This run uses the ASAP7 PDK with modified .lib files. The gates' delay, capacitance and power values were changed, so the results differ from those of the original ASAP7. The other PDK files (.lef, .gds, wire RC) are unchanged.

<file path="config.mk">
export PLATFORM = asap7
export DESIGN_NAME = mux_scan_sampler
export DESIGN_NICKNAME = d
export VERILOG_FILES = /design/src/rtl/mux_scan_pkg.sv /design/src/rtl/mux_n.sv /design/src/rtl/mux_scan_sampler.sv
export SDC_FILE = /design/constraint.sdc
export NUM_CORES = 1
export LEC_CHECK = 0
export BUFFER_PORTS_ARGS = -buffer_cell BUFx4_ASAP7_75t_R
export CAP_MARGIN = 20
export CORE_UTILIZATION = 30
export CORNER = WC
export CTS_BUF_LIST = BUFx8_ASAP7_75t_R
export DETAILED_ROUTE_END_ITERATION = 6
export GPL_ROUTABILITY_DRIVEN = 0
export GPL_TIMING_DRIVEN = 0
export SLEW_MARGIN = 0
export SYNTH_ARGS = -nofsm -noshare
export SYNTH_HDL_FRONTEND = slang
export SYNTH_SLANG_ARGS = --single-unit
export WC_NLDM_LIB_FILES = /design/modified/asap7sc7p5t_AO_RVT_SS_nldm_211120.lib /design/modified/asap7sc7p5t_INVBUF_RVT_SS_nldm_220122.lib /design/modified/asap7sc7p5t_OA_RVT_SS_nldm_211120.lib /design/modified/asap7sc7p5t_SIMPLE_RVT_SS_nldm_211120.lib /design/modified/asap7sc7p5t_SEQ_RVT_SS_nldm_220123.lib
</file>
<file path="constraint.sdc">
# times in ps, capacitances in fF
create_clock -name clk -period 990 [get_ports clk]
set_input_delay 49.5 -clock clk [delete_from_list [all_inputs] [get_ports clk]]
set_output_delay 49.5 -clock clk [all_outputs]
set_load 0.5 [all_outputs]
</file>
<file path="src/rtl/mux_scan_pkg.sv">
// Shared types and helpers for the scanning N:1 sampler.
package mux_scan_pkg;

    // IDLE: waiting for a request; EMIT: a beat is presented on the output.
    typedef enum logic [0:0] {
        IDLE = 1'b0,
        EMIT = 1'b1
    } state_t;

    // Modulo-n increment; safe for non-power-of-2 n (idx assumed < n).
    function automatic int unsigned next_idx(input int unsigned idx, input int unsigned n);
        return (idx >= n - 1) ? 0 : idx + 1;
    endfunction

endpackage

</file>
<file path="src/rtl/mux_n.sv">
// Combinational N:1 lane select.
//   in  : packed channels, channel k = in[k*WIDTH +: WIDTH]
//   sel : channel index; out-of-range indices yield all zeros
//   out : selected lane
module mux_n #(
    parameter int unsigned N_IN  = 32,
    parameter int unsigned WIDTH = 1,
    parameter int unsigned SEL_W = $clog2(N_IN)
) (
    input  logic [N_IN*WIDTH-1:0] in,
    input  logic [SEL_W-1:0]      sel,
    output logic [WIDTH-1:0]      out
);

    // Decoded select so that a non-power-of-2 N_IN never reads past the bus.
    always_comb begin
        out = '0;
        for (int k = 0; k < int'(N_IN); k++) begin
            if (sel == SEL_W'(k)) begin
                out = in[k*WIDTH +: WIDTH];
            end
        end
    end

endmodule

</file>
<file path="src/rtl/mux_scan_sampler.sv">
// Sampling N:1 mux with single-shot and wrap-around scan modes on a valid/ready output.
//   clk, rst              : clock, asynchronous active-high reset
//   in                    : packed input channels
//   sel_in                : start / target channel
//   sel_load              : sample sel_in once
//   scan_start, scan_len  : sample scan_len consecutive channels from sel_in (mod N_IN)
//   abort                 : cancel current operation
//   out_data, out_sel     : registered sample and its channel index
//   out_valid, out_ready  : output handshake
//   busy                  : operation in progress
//   scan_done             : pulse on acceptance of the final scan beat
//   err                   : pulse when a request is rejected
module mux_scan_sampler
    import mux_scan_pkg::*;
#(
    parameter int unsigned N_IN  = 32,
    parameter int unsigned WIDTH = 1,
    parameter int unsigned SEL_W = $clog2(N_IN),
    parameter int unsigned LEN_W = $clog2(N_IN) + 1
) (
    input  logic                  clk,
    input  logic                  rst,
    input  logic [N_IN*WIDTH-1:0] in,
    input  logic [SEL_W-1:0]      sel_in,
    input  logic                  sel_load,
    input  logic                  scan_start,
    input  logic [LEN_W-1:0]      scan_len,
    input  logic                  abort,
    output logic [WIDTH-1:0]      out_data,
    output logic [SEL_W-1:0]      out_sel,
    output logic                  out_valid,
    input  logic                  out_ready,
    output logic                  busy,
    output logic                  scan_done,
    output logic                  err
);

    state_t             r_state;
    state_t             w_state_nx;
    logic [WIDTH-1:0]   r_data;
    logic [WIDTH-1:0]   w_data_nx;
    logic [SEL_W-1:0]   r_sel;
    logic [SEL_W-1:0]   w_sel_nx;
    logic               r_valid;
    logic               w_valid_nx;
    logic [LEN_W-1:0]   r_rem;
    logic [LEN_W-1:0]   w_rem_nx;
    logic               r_scan;
    logic               w_scan_nx;
    logic               r_err;
    logic               w_err_nx;

    logic               w_sel_ok;
    logic               w_len_ok;
    logic               w_req;
    logic               w_req_ok;
    logic               w_hs;
    logic               w_last;
    logic [SEL_W-1:0]   w_next_idx;
    logic [SEL_W-1:0]   w_mux_sel;
    logic [WIDTH-1:0]   w_mux_out;

    // Request qualification; scan_start takes priority over sel_load.
    assign w_sel_ok   = 32'(sel_in) < N_IN;
    assign w_len_ok   = (scan_len != '0) && (32'(scan_len) <= N_IN);
    assign w_req      = scan_start | sel_load;
    assign w_req_ok   = scan_start ? (w_sel_ok && w_len_ok) : w_sel_ok;

    assign w_hs       = r_valid & out_ready;
    assign w_last     = (r_rem == '0);
    assign w_next_idx = SEL_W'(next_idx(32'(r_sel), N_IN));

    // While emitting, the mux looks ahead to the following channel so a
    // handshake can reload the output register with no bubble.
    assign w_mux_sel  = (r_state == EMIT) ? w_next_idx : sel_in;

    mux_n #(
        .N_IN  (N_IN),
        .WIDTH (WIDTH),
        .SEL_W (SEL_W)
    ) u_mux (
        .in  (in),
        .sel (w_mux_sel),
        .out (w_mux_out)
    );

    // State register.
    always_ff @(posedge clk or posedge rst) begin
        if (rst) begin
            r_state <= IDLE;
        end else begin
            r_state <= w_state_nx;
        end
    end

    // Next-state logic; abort wins over both requests and handshakes.
    always_comb begin
        w_state_nx = r_state;
        case (r_state)
            IDLE: if (!abort && w_req && w_req_ok) w_state_nx = EMIT;
            EMIT: if (abort || (w_hs && w_last))   w_state_nx = IDLE;
            default: w_state_nx = IDLE;
        endcase
    end

    // Next values of the output / counter registers.
    always_comb begin
        w_data_nx  = r_data;
        w_sel_nx   = r_sel;
        w_valid_nx = r_valid;
        w_rem_nx   = r_rem;
        w_scan_nx  = r_scan;
        w_err_nx   = 1'b0;
        case (r_state)
            IDLE: begin
                if (!abort && w_req) begin
                    if (w_req_ok) begin
                        w_data_nx  = w_mux_out;
                        w_sel_nx   = sel_in;
                        w_valid_nx = 1'b1;
                        w_scan_nx  = scan_start;
                        w_rem_nx   = scan_start ? (scan_len - LEN_W'(1)) : '0;
                    end else begin
                        w_err_nx = 1'b1;
                    end
                end
            end
            EMIT: begin
                if (abort) begin
                    w_valid_nx = 1'b0;
                end else if (w_hs) begin
                    if (w_last) begin
                        w_valid_nx = 1'b0;
                    end else begin
                        w_data_nx = w_mux_out;
                        w_sel_nx  = w_next_idx;
                        w_rem_nx  = r_rem - LEN_W'(1);
                    end
                end
            end
            default: w_valid_nx = 1'b0;
        endcase
    end

    // Datapath registers.
    always_ff @(posedge clk or posedge rst) begin
        if (rst) begin
            r_data  <= '0;
            r_sel   <= '0;
            r_valid <= 1'b0;
            r_rem   <= '0;
            r_scan  <= 1'b0;
            r_err   <= 1'b0;
        end else begin
            r_data  <= w_data_nx;
            r_sel   <= w_sel_nx;
            r_valid <= w_valid_nx;
            r_rem   <= w_rem_nx;
            r_scan  <= w_scan_nx;
            r_err   <= w_err_nx;
        end
    end

    assign out_data  = r_data;
    assign out_sel   = r_sel;
    assign out_valid = r_valid;
    assign err       = r_err;
    assign busy      = (r_state == EMIT);

    // Marks the handshake cycle of the last scan beat itself.
    assign scan_done = (r_state == EMIT) && w_hs && w_last && r_scan && !abort;

endmodule

</file>
<file path="asap7_excerpts/config.mk">
# Excerpt of asap7/config.mk
# A value set with ?= is a default, which the design's own settings replace.
export DONT_USE_CELLS          = *x1p*_ASAP7* *xp*_ASAP7*
export DONT_USE_CELLS          += SDF* ICG*
export IO_PLACER_H             ?= M4
export IO_PLACER_V             ?= M5
export PLACE_DENSITY ?= 0.60
export MIN_ROUTING_LAYER       ?= M2
export MIN_CLK_ROUTING_LAYER   ?= M4
export MAX_ROUTING_LAYER       ?= M7
</file>
<file path="asap7_excerpts/tech.lef">
# Excerpt of asap7/lef/asap7_tech_1x_201209.lef
LAYER M2
  TYPE ROUTING ;
  DIRECTION HORIZONTAL ;
  WIDTH 0.018 ;
  PITCH 0.045 0.036 ;
END M2
LAYER M3
  TYPE ROUTING ;
  DIRECTION VERTICAL ;
  PITCH 0.036 ;
  WIDTH 0.018 ;
END M3
LAYER M4
  TYPE ROUTING ;
  DIRECTION HORIZONTAL ;
  PITCH 0.048 ;
  WIDTH 0.024 ;
END M4
LAYER M5
  TYPE ROUTING ;
  DIRECTION VERTICAL ;
  PITCH 0.048 ;
  WIDTH 0.024 ;
END M5
LAYER M6
  TYPE ROUTING ;
  DIRECTION HORIZONTAL ;
  PITCH 0.064 ;
  WIDTH 0.032 ;
END M6
LAYER M7
  TYPE ROUTING ;
  DIRECTION VERTICAL ;
  PITCH 0.064 ;
  WIDTH 0.032 ;
  TYPE ROUTING ;
  DIRECTION VERTICAL ;
END M7
# Excerpt of asap7/lef/asap7sc7p5t_28_R_1x_220121a.lef
SITE asap7sc7p5t
  CLASS CORE ;
  SIZE 0.054 BY 0.270 ;
END asap7sc7p5t
</file>
<file path="asap7_excerpts/setRC.tcl">
# Excerpt of asap7/setRC.tcl
# Resistance in kohm and capacitance in fF, per um of wire. Final timing uses extracted values instead.
set_layer_rc -layer M2 -resistance 4.62311E-02 -capacitance 1.84542E-01
set_layer_rc -layer M3 -resistance 3.63251E-02 -capacitance 1.53955E-01
set_layer_rc -layer M4 -resistance 2.03083E-02 -capacitance 1.89434E-01
set_layer_rc -layer M5 -resistance 1.93005E-02 -capacitance 1.71593E-01
set_layer_rc -layer M6 -resistance 1.18619E-02 -capacitance 1.76146E-01
set_layer_rc -layer M7 -resistance 1.25311E-02 -capacitance 1.47030E-01
set_wire_rc -signal -resistance 3.23151E-02 -capacitance 1.73323E-01
set_wire_rc -clock -resistance 5.13971E-02 -capacitance 1.44549E-01
</file>
<file path="asap7_excerpts/modified/cells.lib">
/* Modified .lib (not the original ASAP7 values) */
/* Excerpt of the modified library that the flow read. It holds, for a selection of cell families,
   the type with the most total area after synthesis (run 1). Some cells of the worst setup path
   after synthesis (run 1) are included. Delay tables are given for some arcs of that path, cut to
   the rows and columns near its slews and loads. Where several tables fit an arc's edges, the
   slowest sets its delay; tables that set no delay on this path are left out. Further tables are
   examples, with their first few index points only. Units and nominal conditions, the same in each
   file, are given once. Everything else is left out. */
/* /design/modified/asap7sc7p5t_AO_RVT_SS_nldm_211120.lib (modified) */
library (asap7sc7p5t_AO_RVT_SS_nldm_211120) {
  delay_model : table_lookup;
  capacitive_load_unit (1,ff);
  leakage_power_unit : "1pW";
  time_unit : "1ps";
  voltage_unit : "1V";
  nom_voltage : 0.63;
  lu_table_template (delay_template_7x7_x1) {
    variable_1 : input_net_transition;
    variable_2 : total_output_net_capacitance;
  }
  power_lut_template (power_template_7x7_x1) {
    variable_1 : input_transition_time;
    variable_2 : total_output_net_capacitance;
  }
  cell (AO221x1_ASAP7_75t_R) {
    area : 0.1458;
    leakage_power () {
      value : 2251.34;
    }
    pin (Y) {
      direction : output;
      function : "(A1 * A2) + (B1 * B2) + (C)";
      internal_power () {
        related_pin : "C";
        when : "(!A1 * !A2 * !B1 * !B2)";
        rise_power (power_template_7x7_x1) {
          index_1 ("5, 10");
          index_2 ("0.72, 1.44");
          values ( \
            "0.120592, 0.124752", \
            "0.118677, 0.122941" \
          );
        }
      }
    }
    pin (A1) {
      direction : input;
      capacitance : 0.498357;
      rise_capacitance : 0.495124;
      fall_capacitance : 0.498357;
    }
    pin (A2) {
      direction : input;
      capacitance : 0.461322;
      rise_capacitance : 0.460285;
      fall_capacitance : 0.461322;
    }
    pin (B1) {
      direction : input;
      capacitance : 0.551368;
      rise_capacitance : 0.551241;
      fall_capacitance : 0.551368;
    }
    pin (B2) {
      direction : input;
      capacitance : 0.51421;
      rise_capacitance : 0.51421;
      fall_capacitance : 0.509546;
    }
    pin (C) {
      direction : input;
      capacitance : 0.5106;
      rise_capacitance : 0.505824;
      fall_capacitance : 0.5106;
    }
  }
  cell (AO22x2_ASAP7_75t_R) {
    area : 0.1458;
    pin (Y) {
      direction : output;
      function : "(A1 * A2) + (B1 * B2)";
      timing () {
        related_pin : "B1";
        timing_sense : positive_unate;
        timing_type : combinational;
        when : "(!A1 * A2 * B2)";
        cell_rise (delay_template_7x7_x1) {
          index_1 ("20, 40");
          index_2 ("1.44, 2.88, 5.76");
          values ( \
            "36.2494, 42.4674, 53.2214", \
            "41.4443, 47.6697, 58.4519" \
          );
        }
      }
    }
    pin (A1) {
      direction : input;
      capacitance : 0.536751;
      rise_capacitance : 0.536751;
      fall_capacitance : 0.535013;
    }
    pin (A2) {
      direction : input;
      capacitance : 0.589138;
      rise_capacitance : 0.585038;
      fall_capacitance : 0.589138;
    }
    pin (B1) {
      direction : input;
      capacitance : 0.574921;
      rise_capacitance : 0.574921;
      fall_capacitance : 0.567717;
    }
    pin (B2) {
      direction : input;
      capacitance : 0.619603;
      rise_capacitance : 0.619603;
      fall_capacitance : 0.619284;
    }
  }
}
/* /design/modified/asap7sc7p5t_INVBUF_RVT_SS_nldm_220122.lib (modified) */
library (asap7sc7p5t_INVBUF_RVT_SS_nldm_211120) {
  lu_table_template (delay_template_7x7_x1) {
    variable_1 : input_net_transition;
    variable_2 : total_output_net_capacitance;
  }
  cell (BUFx12f_ASAP7_75t_R) {
    area : 0.26244;
    leakage_power () {
      value : 17199.4;
    }
    pin (Y) {
      direction : output;
      function : "A";
    }
    pin (A) {
      direction : input;
      capacitance : 2.13227;
      rise_capacitance : 2.13227;
      fall_capacitance : 2.13132;
    }
  }
  cell (BUFx3_ASAP7_75t_R) {
    area : 0.08748;
    pin (Y) {
      direction : output;
      function : "A";
      timing () {
        related_pin : "A";
        timing_sense : positive_unate;
        timing_type : combinational;
        cell_fall (delay_template_7x7_x1) {
          index_1 ("20, 40");
          index_2 ("2.88, 5.76, 11.52");
          values ( \
            "40.5063, 47.3478, 59.4486", \
            "48.888, 55.7552, 67.8511" \
          );
        }
      }
    }
    pin (A) {
      direction : input;
      capacitance : 0.575953;
      rise_capacitance : 0.575903;
      fall_capacitance : 0.575953;
    }
  }
  cell (BUFx6f_ASAP7_75t_R) {
    area : 0.1458;
    pin (Y) {
      direction : output;
      function : "A";
      timing () {
        related_pin : "A";
        timing_sense : positive_unate;
        timing_type : combinational;
        cell_fall (delay_template_7x7_x1) {
          index_1 ("40, 80, 160");
          index_2 ("5.76, 11.52");
          values ( \
            "47.3064, 54.1018", \
            "59.876, 67.0768", \
            "76.5134, 84.2148" \
          );
        }
      }
    }
    pin (A) {
      direction : input;
      capacitance : 1.09686;
      rise_capacitance : 1.09686;
      fall_capacitance : 1.09566;
    }
  }
  cell (INVx1_ASAP7_75t_R) {
    area : 0.04374;
    leakage_power () {
      value : 1866.9;
    }
    pin (Y) {
      direction : output;
      function : "!A";
      timing () {
        related_pin : "A";
        timing_sense : negative_unate;
        timing_type : combinational;
        cell_rise (delay_template_7x7_x1) {
          index_1 ("10, 20, 40");
          index_2 ("0.72, 1.44, 2.88");
          values ( \
            "13.1102, 18.3961, 28.774", \
            "17.0352, 22.4323, 32.8335", \
            "22.5878, 30.0453, 41.3345" \
          );
        }
      }
    }
    pin (A) {
      direction : input;
      capacitance : 0.654006;
      rise_capacitance : 0.654006;
      fall_capacitance : 0.653267;
    }
  }
}
/* /design/modified/asap7sc7p5t_OA_RVT_SS_nldm_211120.lib (modified) */
library (asap7sc7p5t_OA_RVT_SS_nldm_211120) {
  lu_table_template (delay_template_7x7_x1) {
    variable_1 : input_net_transition;
    variable_2 : total_output_net_capacitance;
  }
  power_lut_template (power_template_7x7_x1) {
    variable_1 : input_transition_time;
    variable_2 : total_output_net_capacitance;
  }
  cell (OA211x2_ASAP7_75t_R) {
    area : 0.11664;
    pin (Y) {
      direction : output;
      function : "(A1 * B * C) + (A2 * B * C)";
      timing () {
        related_pin : "C";
        timing_sense : positive_unate;
        timing_type : combinational;
        when : "(A1 * A2 * B)";
        cell_fall (delay_template_7x7_x1) {
          index_1 ("20, 40, 80");
          index_2 ("1.44, 2.88");
          values ( \
            "78.9351, 87.1777", \
            "88.659, 96.8554", \
            "108.384, 116.477" \
          );
        }
      }
    }
    pin (A1) {
      direction : input;
      capacitance : 0.438942;
      rise_capacitance : 0.436552;
      fall_capacitance : 0.438942;
    }
    pin (A2) {
      direction : input;
      capacitance : 0.466961;
      rise_capacitance : 0.466961;
      fall_capacitance : 0.466524;
    }
    pin (B) {
      direction : input;
      capacitance : 0.353994;
      rise_capacitance : 0.353994;
      fall_capacitance : 0.349137;
    }
    pin (C) {
      direction : input;
      capacitance : 0.363901;
      rise_capacitance : 0.363901;
      fall_capacitance : 0.357221;
    }
  }
  cell (OA21x2_ASAP7_75t_R) {
    area : 0.10206;
    leakage_power () {
      value : 3394.12;
    }
    pin (Y) {
      direction : output;
      function : "(A1 * B) + (A2 * B)";
      internal_power () {
        related_pin : "B";
        when : "(!A1 * A2)";
        rise_power (power_template_7x7_x1) {
          index_1 ("5, 10");
          index_2 ("1.44, 2.88, 5.76");
          values ( \
            "0.184456, 0.192559, 0.200109", \
            "0.181876, 0.189693, 0.197373" \
          );
        }
      }
    }
    pin (A1) {
      direction : input;
      capacitance : 0.497615;
      rise_capacitance : 0.493081;
      fall_capacitance : 0.497615;
    }
    pin (A2) {
      direction : input;
      capacitance : 0.526636;
      rise_capacitance : 0.526636;
      fall_capacitance : 0.525881;
    }
    pin (B) {
      direction : input;
      capacitance : 0.51566;
      rise_capacitance : 0.51566;
      fall_capacitance : 0.509781;
    }
  }
}
/* /design/modified/asap7sc7p5t_SIMPLE_RVT_SS_nldm_211120.lib (modified) */
library (asap7sc7p5t_SIMPLE_RVT_SS_nldm_211120) {
  lu_table_template (delay_template_7x7_x1) {
    variable_1 : input_net_transition;
    variable_2 : total_output_net_capacitance;
  }
  cell (AND2x2_ASAP7_75t_R) {
    area : 0.08748;
    leakage_power () {
      value : 3952.31;
    }
    pin (Y) {
      direction : output;
      function : "(A * B)";
      timing () {
        related_pin : "A";
        timing_sense : positive_unate;
        timing_type : combinational;
        cell_rise (delay_template_7x7_x1) {
          index_1 ("5, 10");
          index_2 ("1.44, 2.88");
          values ( \
            "23.7985, 28.5704", \
            "24.9978, 29.7673" \
          );
        }
      }
    }
    pin (A) {
      direction : input;
      capacitance : 0.478821;
      rise_capacitance : 0.478821;
      fall_capacitance : 0.467755;
    }
    pin (B) {
      direction : input;
      capacitance : 0.524715;
      rise_capacitance : 0.52418;
      fall_capacitance : 0.524715;
    }
  }
  cell (NAND2x1_ASAP7_75t_R) {
    area : 0.08748;
    leakage_power () {
      value : 2978.11;
    }
    pin (Y) {
      direction : output;
      function : "(!A) + (!B)";
      timing () {
        related_pin : "A";
        timing_sense : negative_unate;
        timing_type : combinational;
        cell_rise (delay_template_7x7_x1) {
          index_1 ("5, 10");
          index_2 ("0.72, 1.44");
          values ( \
            "14.7943, 19.4853", \
            "16.4193, 21.1507" \
          );
        }
      }
    }
    pin (A) {
      direction : input;
      capacitance : 1.13763;
      rise_capacitance : 1.13763;
      fall_capacitance : 1.09768;
    }
    pin (B) {
      direction : input;
      capacitance : 1.13707;
      rise_capacitance : 1.13695;
      fall_capacitance : 1.13707;
    }
  }
  cell (NOR2x1_ASAP7_75t_R) {
    area : 0.08748;
    leakage_power () {
      value : 2042.32;
    }
    pin (Y) {
      direction : output;
      function : "(!A * !B)";
      timing () {
        related_pin : "A";
        timing_sense : negative_unate;
        timing_type : combinational;
        cell_rise (delay_template_7x7_x1) {
          index_1 ("5, 10, 20");
          index_2 ("0.72, 1.44, 2.88");
          values ( \
            "14.5025, 19.3386, 28.9052", \
            "16.1999, 21.0719, 30.6778", \
            "19.1383, 24.0467, 33.7111" \
          );
        }
      }
    }
    pin (A) {
      direction : input;
      capacitance : 0.846185;
      rise_capacitance : 0.821783;
      fall_capacitance : 0.846185;
    }
    pin (B) {
      direction : input;
      capacitance : 0.860089;
      rise_capacitance : 0.860089;
      fall_capacitance : 0.858538;
    }
  }
  cell (OR3x1_ASAP7_75t_R) {
    area : 0.08748;
    leakage_power () {
      value : 3208.65;
    }
    pin (Y) {
      direction : output;
      function : "(A) + (B) + (C)";
      timing () {
        related_pin : "A";
        timing_sense : positive_unate;
        timing_type : combinational;
        cell_rise (delay_template_7x7_x1) {
          index_1 ("5, 10");
          index_2 ("0.72, 1.44, 2.88");
          values ( \
            "26.3736, 33.0549, 45.8579", \
            "28.7645, 35.4788, 48.342" \
          );
        }
      }
    }
    pin (A) {
      direction : input;
      capacitance : 0.680982;
      rise_capacitance : 0.680982;
      fall_capacitance : 0.680064;
    }
    pin (B) {
      direction : input;
      capacitance : 0.63352;
      rise_capacitance : 0.625343;
      fall_capacitance : 0.63352;
    }
    pin (C) {
      direction : input;
      capacitance : 0.634166;
      rise_capacitance : 0.623088;
      fall_capacitance : 0.634166;
    }
  }
  cell (TIEHIx1_ASAP7_75t_R) {
    area : 0.04374;
    leakage_power () {
      value : 1.94105;
    }
    pin (H) {
      direction : output;
      function : "1";
    }
  }
  cell (XNOR2x2_ASAP7_75t_R) {
    area : 0.16038;
    leakage_power () {
      value : 4887.14;
    }
    pin (Y) {
      direction : output;
      function : "(A * B) + (!A * !B)";
      timing () {
        related_pin : "A";
        timing_sense : positive_unate;
        timing_type : combinational;
        when : "B";
        cell_rise (delay_template_7x7_x1) {
          index_1 ("5, 10, 20");
          index_2 ("1.44, 2.88");
          values ( \
            "31.2591, 37.028", \
            "32.5564, 38.3273", \
            "35.1132, 40.8736" \
          );
        }
      }
    }
    pin (A) {
      direction : input;
      capacitance : 0.748819;
      rise_capacitance : 0.748143;
      fall_capacitance : 0.748819;
    }
    pin (B) {
      direction : input;
      capacitance : 0.712797;
      rise_capacitance : 0.712797;
      fall_capacitance : 0.642128;
    }
  }
}
/* /design/modified/asap7sc7p5t_SEQ_RVT_SS_nldm_220123.lib (modified) */
library (asap7sc7p5t_SEQ_RVT_SS_nldm_220123) {
  lu_table_template (delay_template_7x7) {
    variable_1 : input_net_transition;
    variable_2 : total_output_net_capacitance;
  }
  power_lut_template (passive_power_template_7x1) {
    variable_1 : input_transition_time;
  }
  cell (DFFASRHQNx1_ASAP7_75t_R) {
    area : 0.37908;
    leakage_power () {
      value : 11212.3;
    }
    pin (QN) {
      direction : output;
      function : "IQN";
      timing () {
        related_pin : "CLK";
        timing_sense : non_unate;
        timing_type : rising_edge;
        cell_fall (delay_template_7x7) {
          index_1 ("5, 10");
          index_2 ("1.44, 2.88");
          values ( \
            "130.96, 151.685", \
            "133.665, 154.395" \
          );
        }
      }
    }
    pin (CLK) {
      direction : input;
      capacitance : 0.464361;
      rise_capacitance : 0.464361;
      fall_capacitance : 0.463734;
      internal_power () {
        when : "(!D * !RESETN * !SETN * !QN)";
        rise_power (passive_power_template_7x1) {
          index_1 ("5, 10, 20");
          values ( \
            "0.241986, 0.240193, 0.237355" \
          );
        }
      }
    }
    pin (D) {
      direction : input;
      capacitance : 0.564758;
      rise_capacitance : 0.564758;
      fall_capacitance : 0.558212;
    }
    pin (RESETN) {
      direction : input;
      capacitance : 0.753307;
      rise_capacitance : 0.753307;
      fall_capacitance : 0.750141;
    }
    pin (SETN) {
      direction : input;
      capacitance : 1.09826;
      rise_capacitance : 1.09826;
      fall_capacitance : 1.09771;
    }
    ff (IQN,IQNN) {
      clear : "!SETN";
      clocked_on : "CLK";
      next_state : "!D";
      preset : "!RESETN";
    }
  }
}
</file>
The following results are with the modified .lib, not the original.
==> Yosys cells after proc, flatten, opt, wreduce, memory -nomap -nowiden <==
Cells that the tools add are included.
{ "classes": {"addsub": 3, "n_reduce_logical": 16, "bitwise": 3, "mux": 66, "n_lt_le_gt_ge": 2, "eq_ne": 38} }
{ "op_table": {"columns": ["operator", "n"], "rows": [
  ["$eq A5 B5 Y1 const B", 16],
  ["$mux W1", 48],
  ["$eq A5 B4 Y1 const B", 8],
  ["$mux W6", 6],
  ["$mux W5", 7],
  ["$eq A5 B3 Y1 const B", 4],
  ["$pmux W6 S2", 1],
  ["$sub A6 B1 Y6 const B", 2],
  ["$eq A5 B2 Y1 const B", 2],
  ["$pmux W5 S2", 1],
  ["$logic_and A1 B1 Y1", 8],
  ["$ne A2 B2 Y1 const B", 4],
  ["$le A6 B6 Y1 const B", 1],
  ["$logic_not A6 Y1", 1],
  ["$ne A3 B2 Y1 const B", 2],
  ["$pmux W1 S2", 3],
  ["$reduce_bool A6 Y1", 1],
  ["$add A5 B1 Y5 const B", 1],
  ["$eq A5 B1 Y1 const B", 1],
  ["$ge A5 B5 Y1 const B", 1],
  ["$logic_not A5 Y1", 1],
  ["$reduce_and A5 Y1", 1],
  ["$reduce_and A4 Y1", 1],
  ["$reduce_and A3 Y1", 1],
  ["6 further kinds", 6]
]} }
{ "word_totals": {"elab_cells": 135, "output_inout_bits": 10, "reg_bits": 16} }

==> Logic depth before layout (Yosys ltp) <==
Gate-level depths: netlist (run 1).
{ "depth": {"depth_word": 40, "ltp_mapped": 9, "mapped_depth_nobuf": 7} }

==> By module <==
Synthesis (run 1) repeated with hierarchy kept, for this count alone.
{ "unflattened": {"hier_cells": 200, "hier_area_um2": 24.174} }
{ "by_module_without_submodules": {"columns": ["module", "area_each_um2", "seq_area_each_um2", "instances", "cells_per_inst"], "rows": [
  ["mux_scan_sampler", 17.350, 6.065, 1, 133],
  ["mux_n", 6.823, 0.000, 1, 67]
]} }

==> Least setup slack after synthesis (run 1) <==
Ideal clock, no wire load.
{ "synth_path": {"kind": "reg2reg", "startpoint": "reg r_state, in the netlist busy", "endpoint": "reg r_rem[4]", "setup_time_ps": 50.4, "n_path_buf": 3, "path_stages_with_launch": 10, "t_arrival_ps": 606.3, "slack_ps": 333.3, "path_cell_list": "DFFASRHQNx1 > BUFx12f > BUFx3 > OA211x2 > INVx1 > AO21x2 > OAI21x1 > BUFx6f > OAI21x1 > AO22x2"} }
{ "synth_between": {"elab_chain_cells": 3} }
{ "synth_rtl": {"columns": ["item", "line", "source"], "rows": [
  ["start, declared", "mux_scan_sampler.sv:38", "state_t r_state;"],
  ["start signal, assigned", "mux_scan_sampler.sv:92", "r_state <= w_state_nx;"],
  ["$not A1 Y1 (no source line)", null, null],
  ["$ne A2 B2 Y1 (no source line)", null, null],
  ["$reduce_and A5 Y1 (no source line)", null, null],
  ["end signal, assigned", "mux_scan_sampler.sv:158", "r_rem <= w_rem_nx;"],
  ["end, declared", "mux_scan_sampler.sv:46", "logic [LEN_W-1:0] r_rem;"]
]} }
Parallel ways exist; a longest one is shown, timed or not.
A chain may end at the register's enable or synchronous reset.

==> Worst setup path after layout (run 1) <==
Ends and elaborated chain as after synthesis.

==> Cells and area after synthesis (run 1), for the excerpt's cell types <==
{ "synth_cell_usage": {"columns": ["cell_type", "n", "area_um2"], "rows": [
  ["DFFASRHQNx1", 16, 6.065],
  ["OA21x2", 12, 1.225],
  ["AO221x1", 7, 1.021],
  ["AND2x2", 11, 0.962],
  ["NAND2x1", 11, 0.962],
  ["INVx1", 21, 0.919],
  ["XNOR2x2", 4, 0.642],
  ["OA211x2", 5, 0.583],
  ["BUFx12f", 2, 0.525],
  ["OR3x1", 6, 0.525],
  ["NOR2x1", 4, 0.350],
  ["BUFx3", 2, 0.175],
  ["AO22x2", 1, 0.146],
  ["BUFx6f", 1, 0.146],
  ["TIEHIx1", 1, 0.044],
  ["other types (24)", 66, 8.194],
  ["total", 170, 22.482]
]} }

==> Cell delays on the worst setup path before layout (run 1) <==
Ideal clock, no wire load.
{ "synth_path_start": {"kind": "reg2reg", "launch_clk_at_ps": 0.0} }
{ "synth_arcs": {"columns": ["cell_type", "arc", "edge_in_out", "input_transition_ps", "fanout", "load_fF", "cell_delay_ps", "out_arrival_ps"], "rows": [
  ["DFFASRHQNx1", "CLK -> QN", "rise -> fall", 0.0, 1, 2.13, 138.2, 138.2],
  ["BUFx12f", "A -> Y", "fall -> fall", 76.2, 7, 7.92, 56.0, 194.2],
  ["BUFx3", "A -> Y", "fall -> fall", 21.2, 10, 7.40, 51.3, 245.6],
  ["OA211x2", "C -> Y", "fall -> fall", 38.3, 3, 2.47, 93.7, 339.3],
  ["INVx1", "A -> Y", "fall -> rise", 39.1, 1, 0.60, 21.1, 360.4],
  ["AO21x2", "B -> Y", "rise -> rise", 24.2, 5, 5.09, 43.7, 404.1],
  ["OAI21x1", "B -> Y", "rise -> fall", 45.7, 10, 8.54, 78.2, 482.3],
  ["BUFx6f", "A -> Y", "fall -> fall", 115.6, 10, 6.46, 68.2, 550.5],
  ["OAI21x1", "B -> Y", "fall -> rise", 27.5, 1, 0.57, 18.4, 568.8],
  ["AO22x2", "B1 -> Y", "rise -> rise", 39.4, 1, 0.56, 37.5, 606.3]
]} }
{ "synth_path_end": {"t_arrival_ps": 606.3, "t_required_ps": 939.6, "slack_ps": 333.3} }

The following results are with the modified .lib, not the original.
==> metrics.yaml, run 1 <==
rsz0062_at_grt: "no"
critical_path_class: "register to register"
power_w: 0.0001321
grt_pass1_wl_um: 847
cpPeakStageDelay_ps: 153
start_util_pct: 31.28
register_area_um2: 6.065
dieWidth_um: 10.66
cp.arrival_ps: 741
grt_pass1_vias: 1895
n_antenna_cell: 0
cts_root_buf: "BUFx8"
clkTransAtPathRegs_ps: 25
crit_top_cell: "OAI21x1"
crit_buf_inv: 4
start_kind: "register"
dr_total_vias: 1940
layout_worst_path_cycle_share_pct: 70.85
cts_setup_buffers: 0
preCtsSetupSlack_ps: 287.3
setup-tns-final_ps: 0
hold_buffers: 0
final_net_count: 297
design_area_um2: 31.57
utilization_pct: 43.92
wl_um: 537
syn_inst: 170
worst_slack_ps: 288.6
grt_max_degree: 17
yosys.cell_types.count: 39
maxCapViolations: 0
crit_path_cell_trace: "BUFx12f > BUFx3 > OA211x2 > INVx1 > AO21x2 > OAI21x1 > BUFx6f > OAI21x1 > AO22x2"
area_growth_pct: 40.40
fmax_mhz: 1426
drive_gt1_share_pct: 48.58
drv_slew: 0
clk_latency_ps: 77
dp_hpwl_um: 430
status: "finished clean"
slew_headroom_pct: 24.93
cpLargestDelayFamily: "compound AO/OA/AOI/OAI gates"
ys_seq_area_share_pct: 26.98
fin_crit_ps: 701.4
io_pins: 59
first_pass_iters: 3
r2r_cells: 9
regToRegSetupSlack_ps: 289
finalHoldViolations: 0
row_count: 31
wl_per_cell_um: 1.738
cts_buffers: 3
finalSetupViolCount: 0
syn_avg_cell_area_um2: 0.1322
cts_resized: 0
p_per_area_mw_per_mm2: 4184
port_buffers: 58
cts_tree: "done"
crit_slowest_cell: "DFFASRHQNx1"
multi_input_area_um2: 14.14
worstPathMaxFanout: 10
leakage_nw: 585.7
dpl_cell_area_um2: 30.87
core_um2: 71.86
worstMarginPinSlew_ps: 240.2
cts.path.max_buffers: 2
die_h_um: 10.66
grt_usage_pct: 5.702
viasPerCell: 6.278
fill_cells: 398
syn-cell-area_um2: 22.48
synth-seq-cells: 16
irDropWorstVdd_v: 0.0009789
hp-class: "input pin to register"
globalRouteOverflowTotal: 0
min_path_cells: 2
yosys_warnings: 1
critPathRequiredTime_ps: 1029
clock_skew_ps: 3.097
end_kind: "register"
drc: 0
cts.htree.levels: 1
ant_nets: 0
cp.depth: 9
dieArea_um2: 113.6
cts.sinks: 16
dr.first_iter.drc_count: 53
[sequential cells by signal, indices dropped and copies added, names as in the netlist]
register	cells
r_scan	1
busy	1
out_valid	1
out_sel	5
r_rem	6
out_data	1
err	1
[routing by layer]
layer  part of all wire (%)  wire (µm)  track usage [%]  vias to the layer above
M2                       42        227            13.71                     1047
M5                      4.3         23            1.613                        0
M1                        -          -                -                      761
M7                        0          0                0                        -
M3                       44        235            10.80                      107
M4                      9.5         51            1.695                       25
M6                        0          0                0                        0
[stage by stage]
step | hold slack, ps | std cells
2_1_floorplan | 39.54 | 185
3_3_place_gp | 96.45 | 305
3_5_place_dp | 96.66 | 305
4_1_cts | 8.383 | 309
5_1_grt | 7.377 | 309
6_report | 7.116 | 309
[power by group]
| group | total, W | leakage, nW | switching, W | internal (W) |
|---|---|---|---|---|
| combinational | 0.0000828 | 459 | 0.0000324 | 0.0000499 |
| sequential | 0.0000305 | 107 | 0.00000514 | 0.0000253 |
| clock | 0.0000188 | 20.1 | 0.00000519 | 0.0000136 |
[final timing paths]
check                                  endpoint                 start
setup / recovery           r_rem[4]$_DFFE_PP0P_        busy$_DFF_PP0_
hold / removal                    err$_DFF_PP0_            scan_start
setup reg to reg           r_rem[4]$_DFFE_PP0P_        busy$_DFF_PP0_
hold reg to reg            r_rem[5]$_DFFE_PP0P_  r_rem[5]$_DFFE_PP0P_
max in group asynchronous  r_rem[3]$_DFFE_PP0P_                   rst
min in group asynchronous        busy$_DFF_PP0_                   rst
[logic make-up (layout without fill, tap and decap cells)]
logic type | after synthesis | after routing | synth area share [%]
other | 1 | 16 | 0.1946
buffers and inverters | 31 | 93 | 9.922
XOR/XNOR | 6 | 6 | 4.345
AND/OR/NAND/NOR | 47 | 47 | 18.87
AO/OA/AOI/OAI | 69 | 69 | 39.69
flip-flops | 16 | 16 | 26.98
[area by class of cell]
type	instances	share of cell area [%]
multi-input cells	122	44.80
flip-flops and latches	16	19.21
repair buffers	58	18.75
well taps	62	5.727
plain buffers	8	3.649
inverters	23	3.418
clock buffers	4	2.217
tie cells	16	2.217
[cells in the mapped netlist, drive strengths merged]
master,n,share of area (%)
INV,23,4.8
DFFASRHQN,16,27
OA21,12,5.4
AND2,11,4.3
NAND2,11,4.3
AND3,9,3.5
AO21,9,3.6
BUF,8,5.1
OAI21,8,4.2
AO221,7,4.5
AO22,6,3.6
OR3,6,2.3
OA211,5,2.6
XNOR2,5,3.6
AO32,4,2.1
NOR2,4,1.6
OA31,4,3.9
AO222,3,2.3
AOI21,3,1.6
OA22,3,1.9
OR4,3,1.4
AOI22,2,1.3
AND4,1,0.45
AO211,1,1.0
AO31,1,1.0
NOR3,1,0.71
OAI22,1,0.65
OR2,1,0.39
TIEHI,1,0.19
XOR2,1,0.71
[placed cells by master (no fill, tap or decap), types with 2 or more instances in the layout]
cell and n:
BUFx8 4, BUFx12f 2, OA21x2 12, AO32x1 4
BUFx4f 2, TIEHIx1 16, AO22x1 5, AOI21x1 3
AOI22x1 2, OA31x2 4, AO221x1 7, AND2x2 11
XNOR2x2 4, NOR2x1 4, DFFASRHQNx1 16, BUFx4 58
AO222x2 3, AO21x1 8, OA211x2 5, OR4x1 3
OAI21x1 8, NAND2x1 11, OR3x1 6, BUFx3 2
OA22x2 3, AND3x1 9, INVx1 21
No activity file was read; power rests on OpenSTA's default activity.
==> inputs of run 2 (changes only) <==
Settings changed: ABC_AREA set to 1.
Clock period 990 ps to 710 ps, I/O delays scaled along.
The following results are with the modified .lib, not the original.
==> run 2 against run 1 <==
Effect of this change:
- register-to-register slack worse by 220 ps
- die area up 6.3%
- utilization is 0.82 points lower
- clock power increased by 10%
- cell area increased by 5.1%
- hold slack lost 0.24 ps
- setup slack lost 220 ps
==> metrics.yaml, run 2 <==
layout_worst_path_cycle_share_pct: 89.80
globalRouteOverflowTotal: 0
syn_avg_cell_area_um2: 0.1148
place_inst: 348
p_sw_w: 0.00005878
n_antenna_cell: 0
min_path_cells: 2
clkPwrFrac_pct: 13.0
cpPeakStageDelay_ps: 180
fin_crit_ps: 637.5
start_util_pct: 31.46
crit_path_cell_trace: "INVx2 > OR3x1 > NOR2x1 > NOR2x2 > INVx2 > OA211x2 > AOI21x1"
largest_reg_flops: 6
core_um2: 76.98
r2r_cells: 7
synth-seq-cells: 16
cts_buffers: 3
area_growth_pct: 37.03
maxCapViolations: 0
worstMarginPinSlew_ps: 248.3
highest_layer: "M5"
cts.path.max_buffers: 2
grt_pass1_wl_um: 921
synth_top_area_cell: "DFFASRHQNx1"
synth_most_common_cell: "NOR2x1"
synth_ff_type: "DFFASRHQNx1"
power_frac_comb_pct: 60.7
power_w: 0.0001595
fmax_mhz: 1569
cp.arrival_ps: 668
final_net_count: 338
drv_slew: 0
dieWidth_um: 10.98
cts_root_buf: "BUFx8"
finalHoldViolations: 0
finalSetupViolCount: 0
critPathRequiredTime_ps: 740
wl_m3_um: 248
async_flop_share_pct: 100.0
port_buffers: 58
worstPathMaxFanout: 10
largest_register: "r_rem"
slew_headroom_pct: 22.42
grt_usage_pct: 5.760
p_int_w: 0.0001001
end_kind: "register"
m2_length_um: 234
crit_slowest_cell: "DFFASRHQNx1"
drc: 0
yosys.cell_types.count: 30
cp.depth: 7
start_kind: "register"
fill_cells: 429
critical_path_class: "register to register"
synth.area.top_cells: "DFFASRHQNx1, NOR2x1, AOI21x1"
row_count: 32
synth_top_area_share_pct: 25.05
setup-tns-final_ps: 0
first_pass_iters: 2
wl_um: 549
yosys_warnings: 1
cpLargestDelayFamily: "flip-flops"
syn-cell-area_um2: 24.22
synth_common_cells: "NOR2x1, INVx1, AND3x1, DFFASRHQNx1, NAND2x1"
irDropWorstVdd_v: 0.001151
p_per_area_mw_per_mm2: 4807
io_pins: 59
final_cell_mix: "BUFx4, NOR2x1, INVx1"
preCtsSetupSlack_ps: 63.93
hold_buffers: 0
cts_tree: "done"
register_area_um2: 6.065
wl_per_cell_um: 1.564
worst_slack_ps: 72.45
multi_input_area_um2: 16.01
ant_nets: 0
clkTransAtPathRegs_ps: 23
wl_m4_um: 45
status: "finished clean"
clk_latency_ps: 75
hp-class: "input pin to register"
grt_pass1_vias: 1996
cts.htree.levels: 1
pwr-share-seq_pct: 26.3
fin_cells: 351
switching_share_pct: 36.85
ys_seq_area_share_pct: 25.05
grt_max_degree: 17
rsz0062_at_grt: "no"
dieArea_um2: 120.6
drive_gt1_share_pct: 34.84
dr.first_iter.drc_count: 22
viasPerCell: 5.795
cts.sinks: 16
cts_resized: 0
crit_buf_inv: 2
dp_hpwl_um: 449
die_h_um: 10.98
utilization_pct: 43.11
cts_setup_buffers: 0
final_common_cell: "BUFx4"
leakage_nw: 631.2
dr_total_vias: 2034
syn_inst: 211
clock_skew_ps: 2.288
crit_top_cell: "INVx2"
## run 2: cell count changes after synthesis, moves of 6 or more
cell / change
AO221x1: -7
AOI21x1: +11
AND3x1: +9
AO21x1: +6
NOR2x1: +32
INVx1: +6
OA21x2: -10
AND4x1: +13
## run 2: path summary, 6_finish.rpt
check | start | to | slack, ps
worst max-delay path | busy$_DFF_PP0_ | r_rem[2]$_DFFE_PP0P_ | 72
worst min-delay path | scan_start | r_scan$_DFFE_PP0P_ | 7
worst max register to register | busy$_DFF_PP0_ | r_rem[2]$_DFFE_PP0P_ | 72
worst min register to register | out_valid$_DFFE_PP0P_ | out_valid$_DFFE_PP0P_ | 129
max in group asynchronous | rst | r_rem[1]$_DFFE_PP0P_ | 635
min in group asynchronous | rst | r_rem[0]$_DFFE_PP0P_ | 21
## run 2: cell type report
class,count,share of cell area [%]
Buffer,5,1.845
Clock buffer,3,1.582
Inverter,32,4.482
Multi-Input combinational cell,157,48.24
Sequential cell,16,18.28
Tap cell,64,5.624
Tie cell,16,2.109
Timing Repair Buffer,58,17.84
## run 2: routing by layer
layer | GRT usage (%) | up-vias
M5 | 1.680 | 0
M4 | 1.586 | 26
M3 | 10.91 | 98
M1 | - | 835
M2 | 13.91 | 1075
M6 | 0 | 0
M7 | 0 | -
## run 2: power by group through the flow
| stage | Clock, W | Sequential, W | Combinational, W |
|---|---|---|---|
| 4_1_cts | 0.0000211 | 0.0000420 | 0.0000976 |
| 6_report | 0.0000207 | 0.0000419 | 0.0000968 |
| 5_1_grt | 0.0000217 | 0.0000426 | 0.000102 |
| 3_3_place_gp | 0 | 0.0000424 | 0.0000970 |
| 3_5_place_dp | 0 | 0.0000425 | 0.0000972 |
| 2_1_floorplan | 0 | 0.0000415 | 0.0000742 |
## run 2: kinds of logic after synthesis
group / share of synthesized area (%)
and+or+nand+nor: 40.64
AOI/OAI and AO/OA: 19.51
DFF: 25.05
xor gates and xnor gates: 5.960
buffers and inverters: 8.669
other: 0.1806
## run 2: per-stage QoR
stage / hold WS, ps / area, µm²
after global placement: 93.29 / 32.66
after detailed placement: 93.54 / 32.66
after floorplan: 40.64 / 24.87
after global routing: 7.953 / 33.18
final: 6.880 / 33.18
after CTS: 6.961 / 33.18
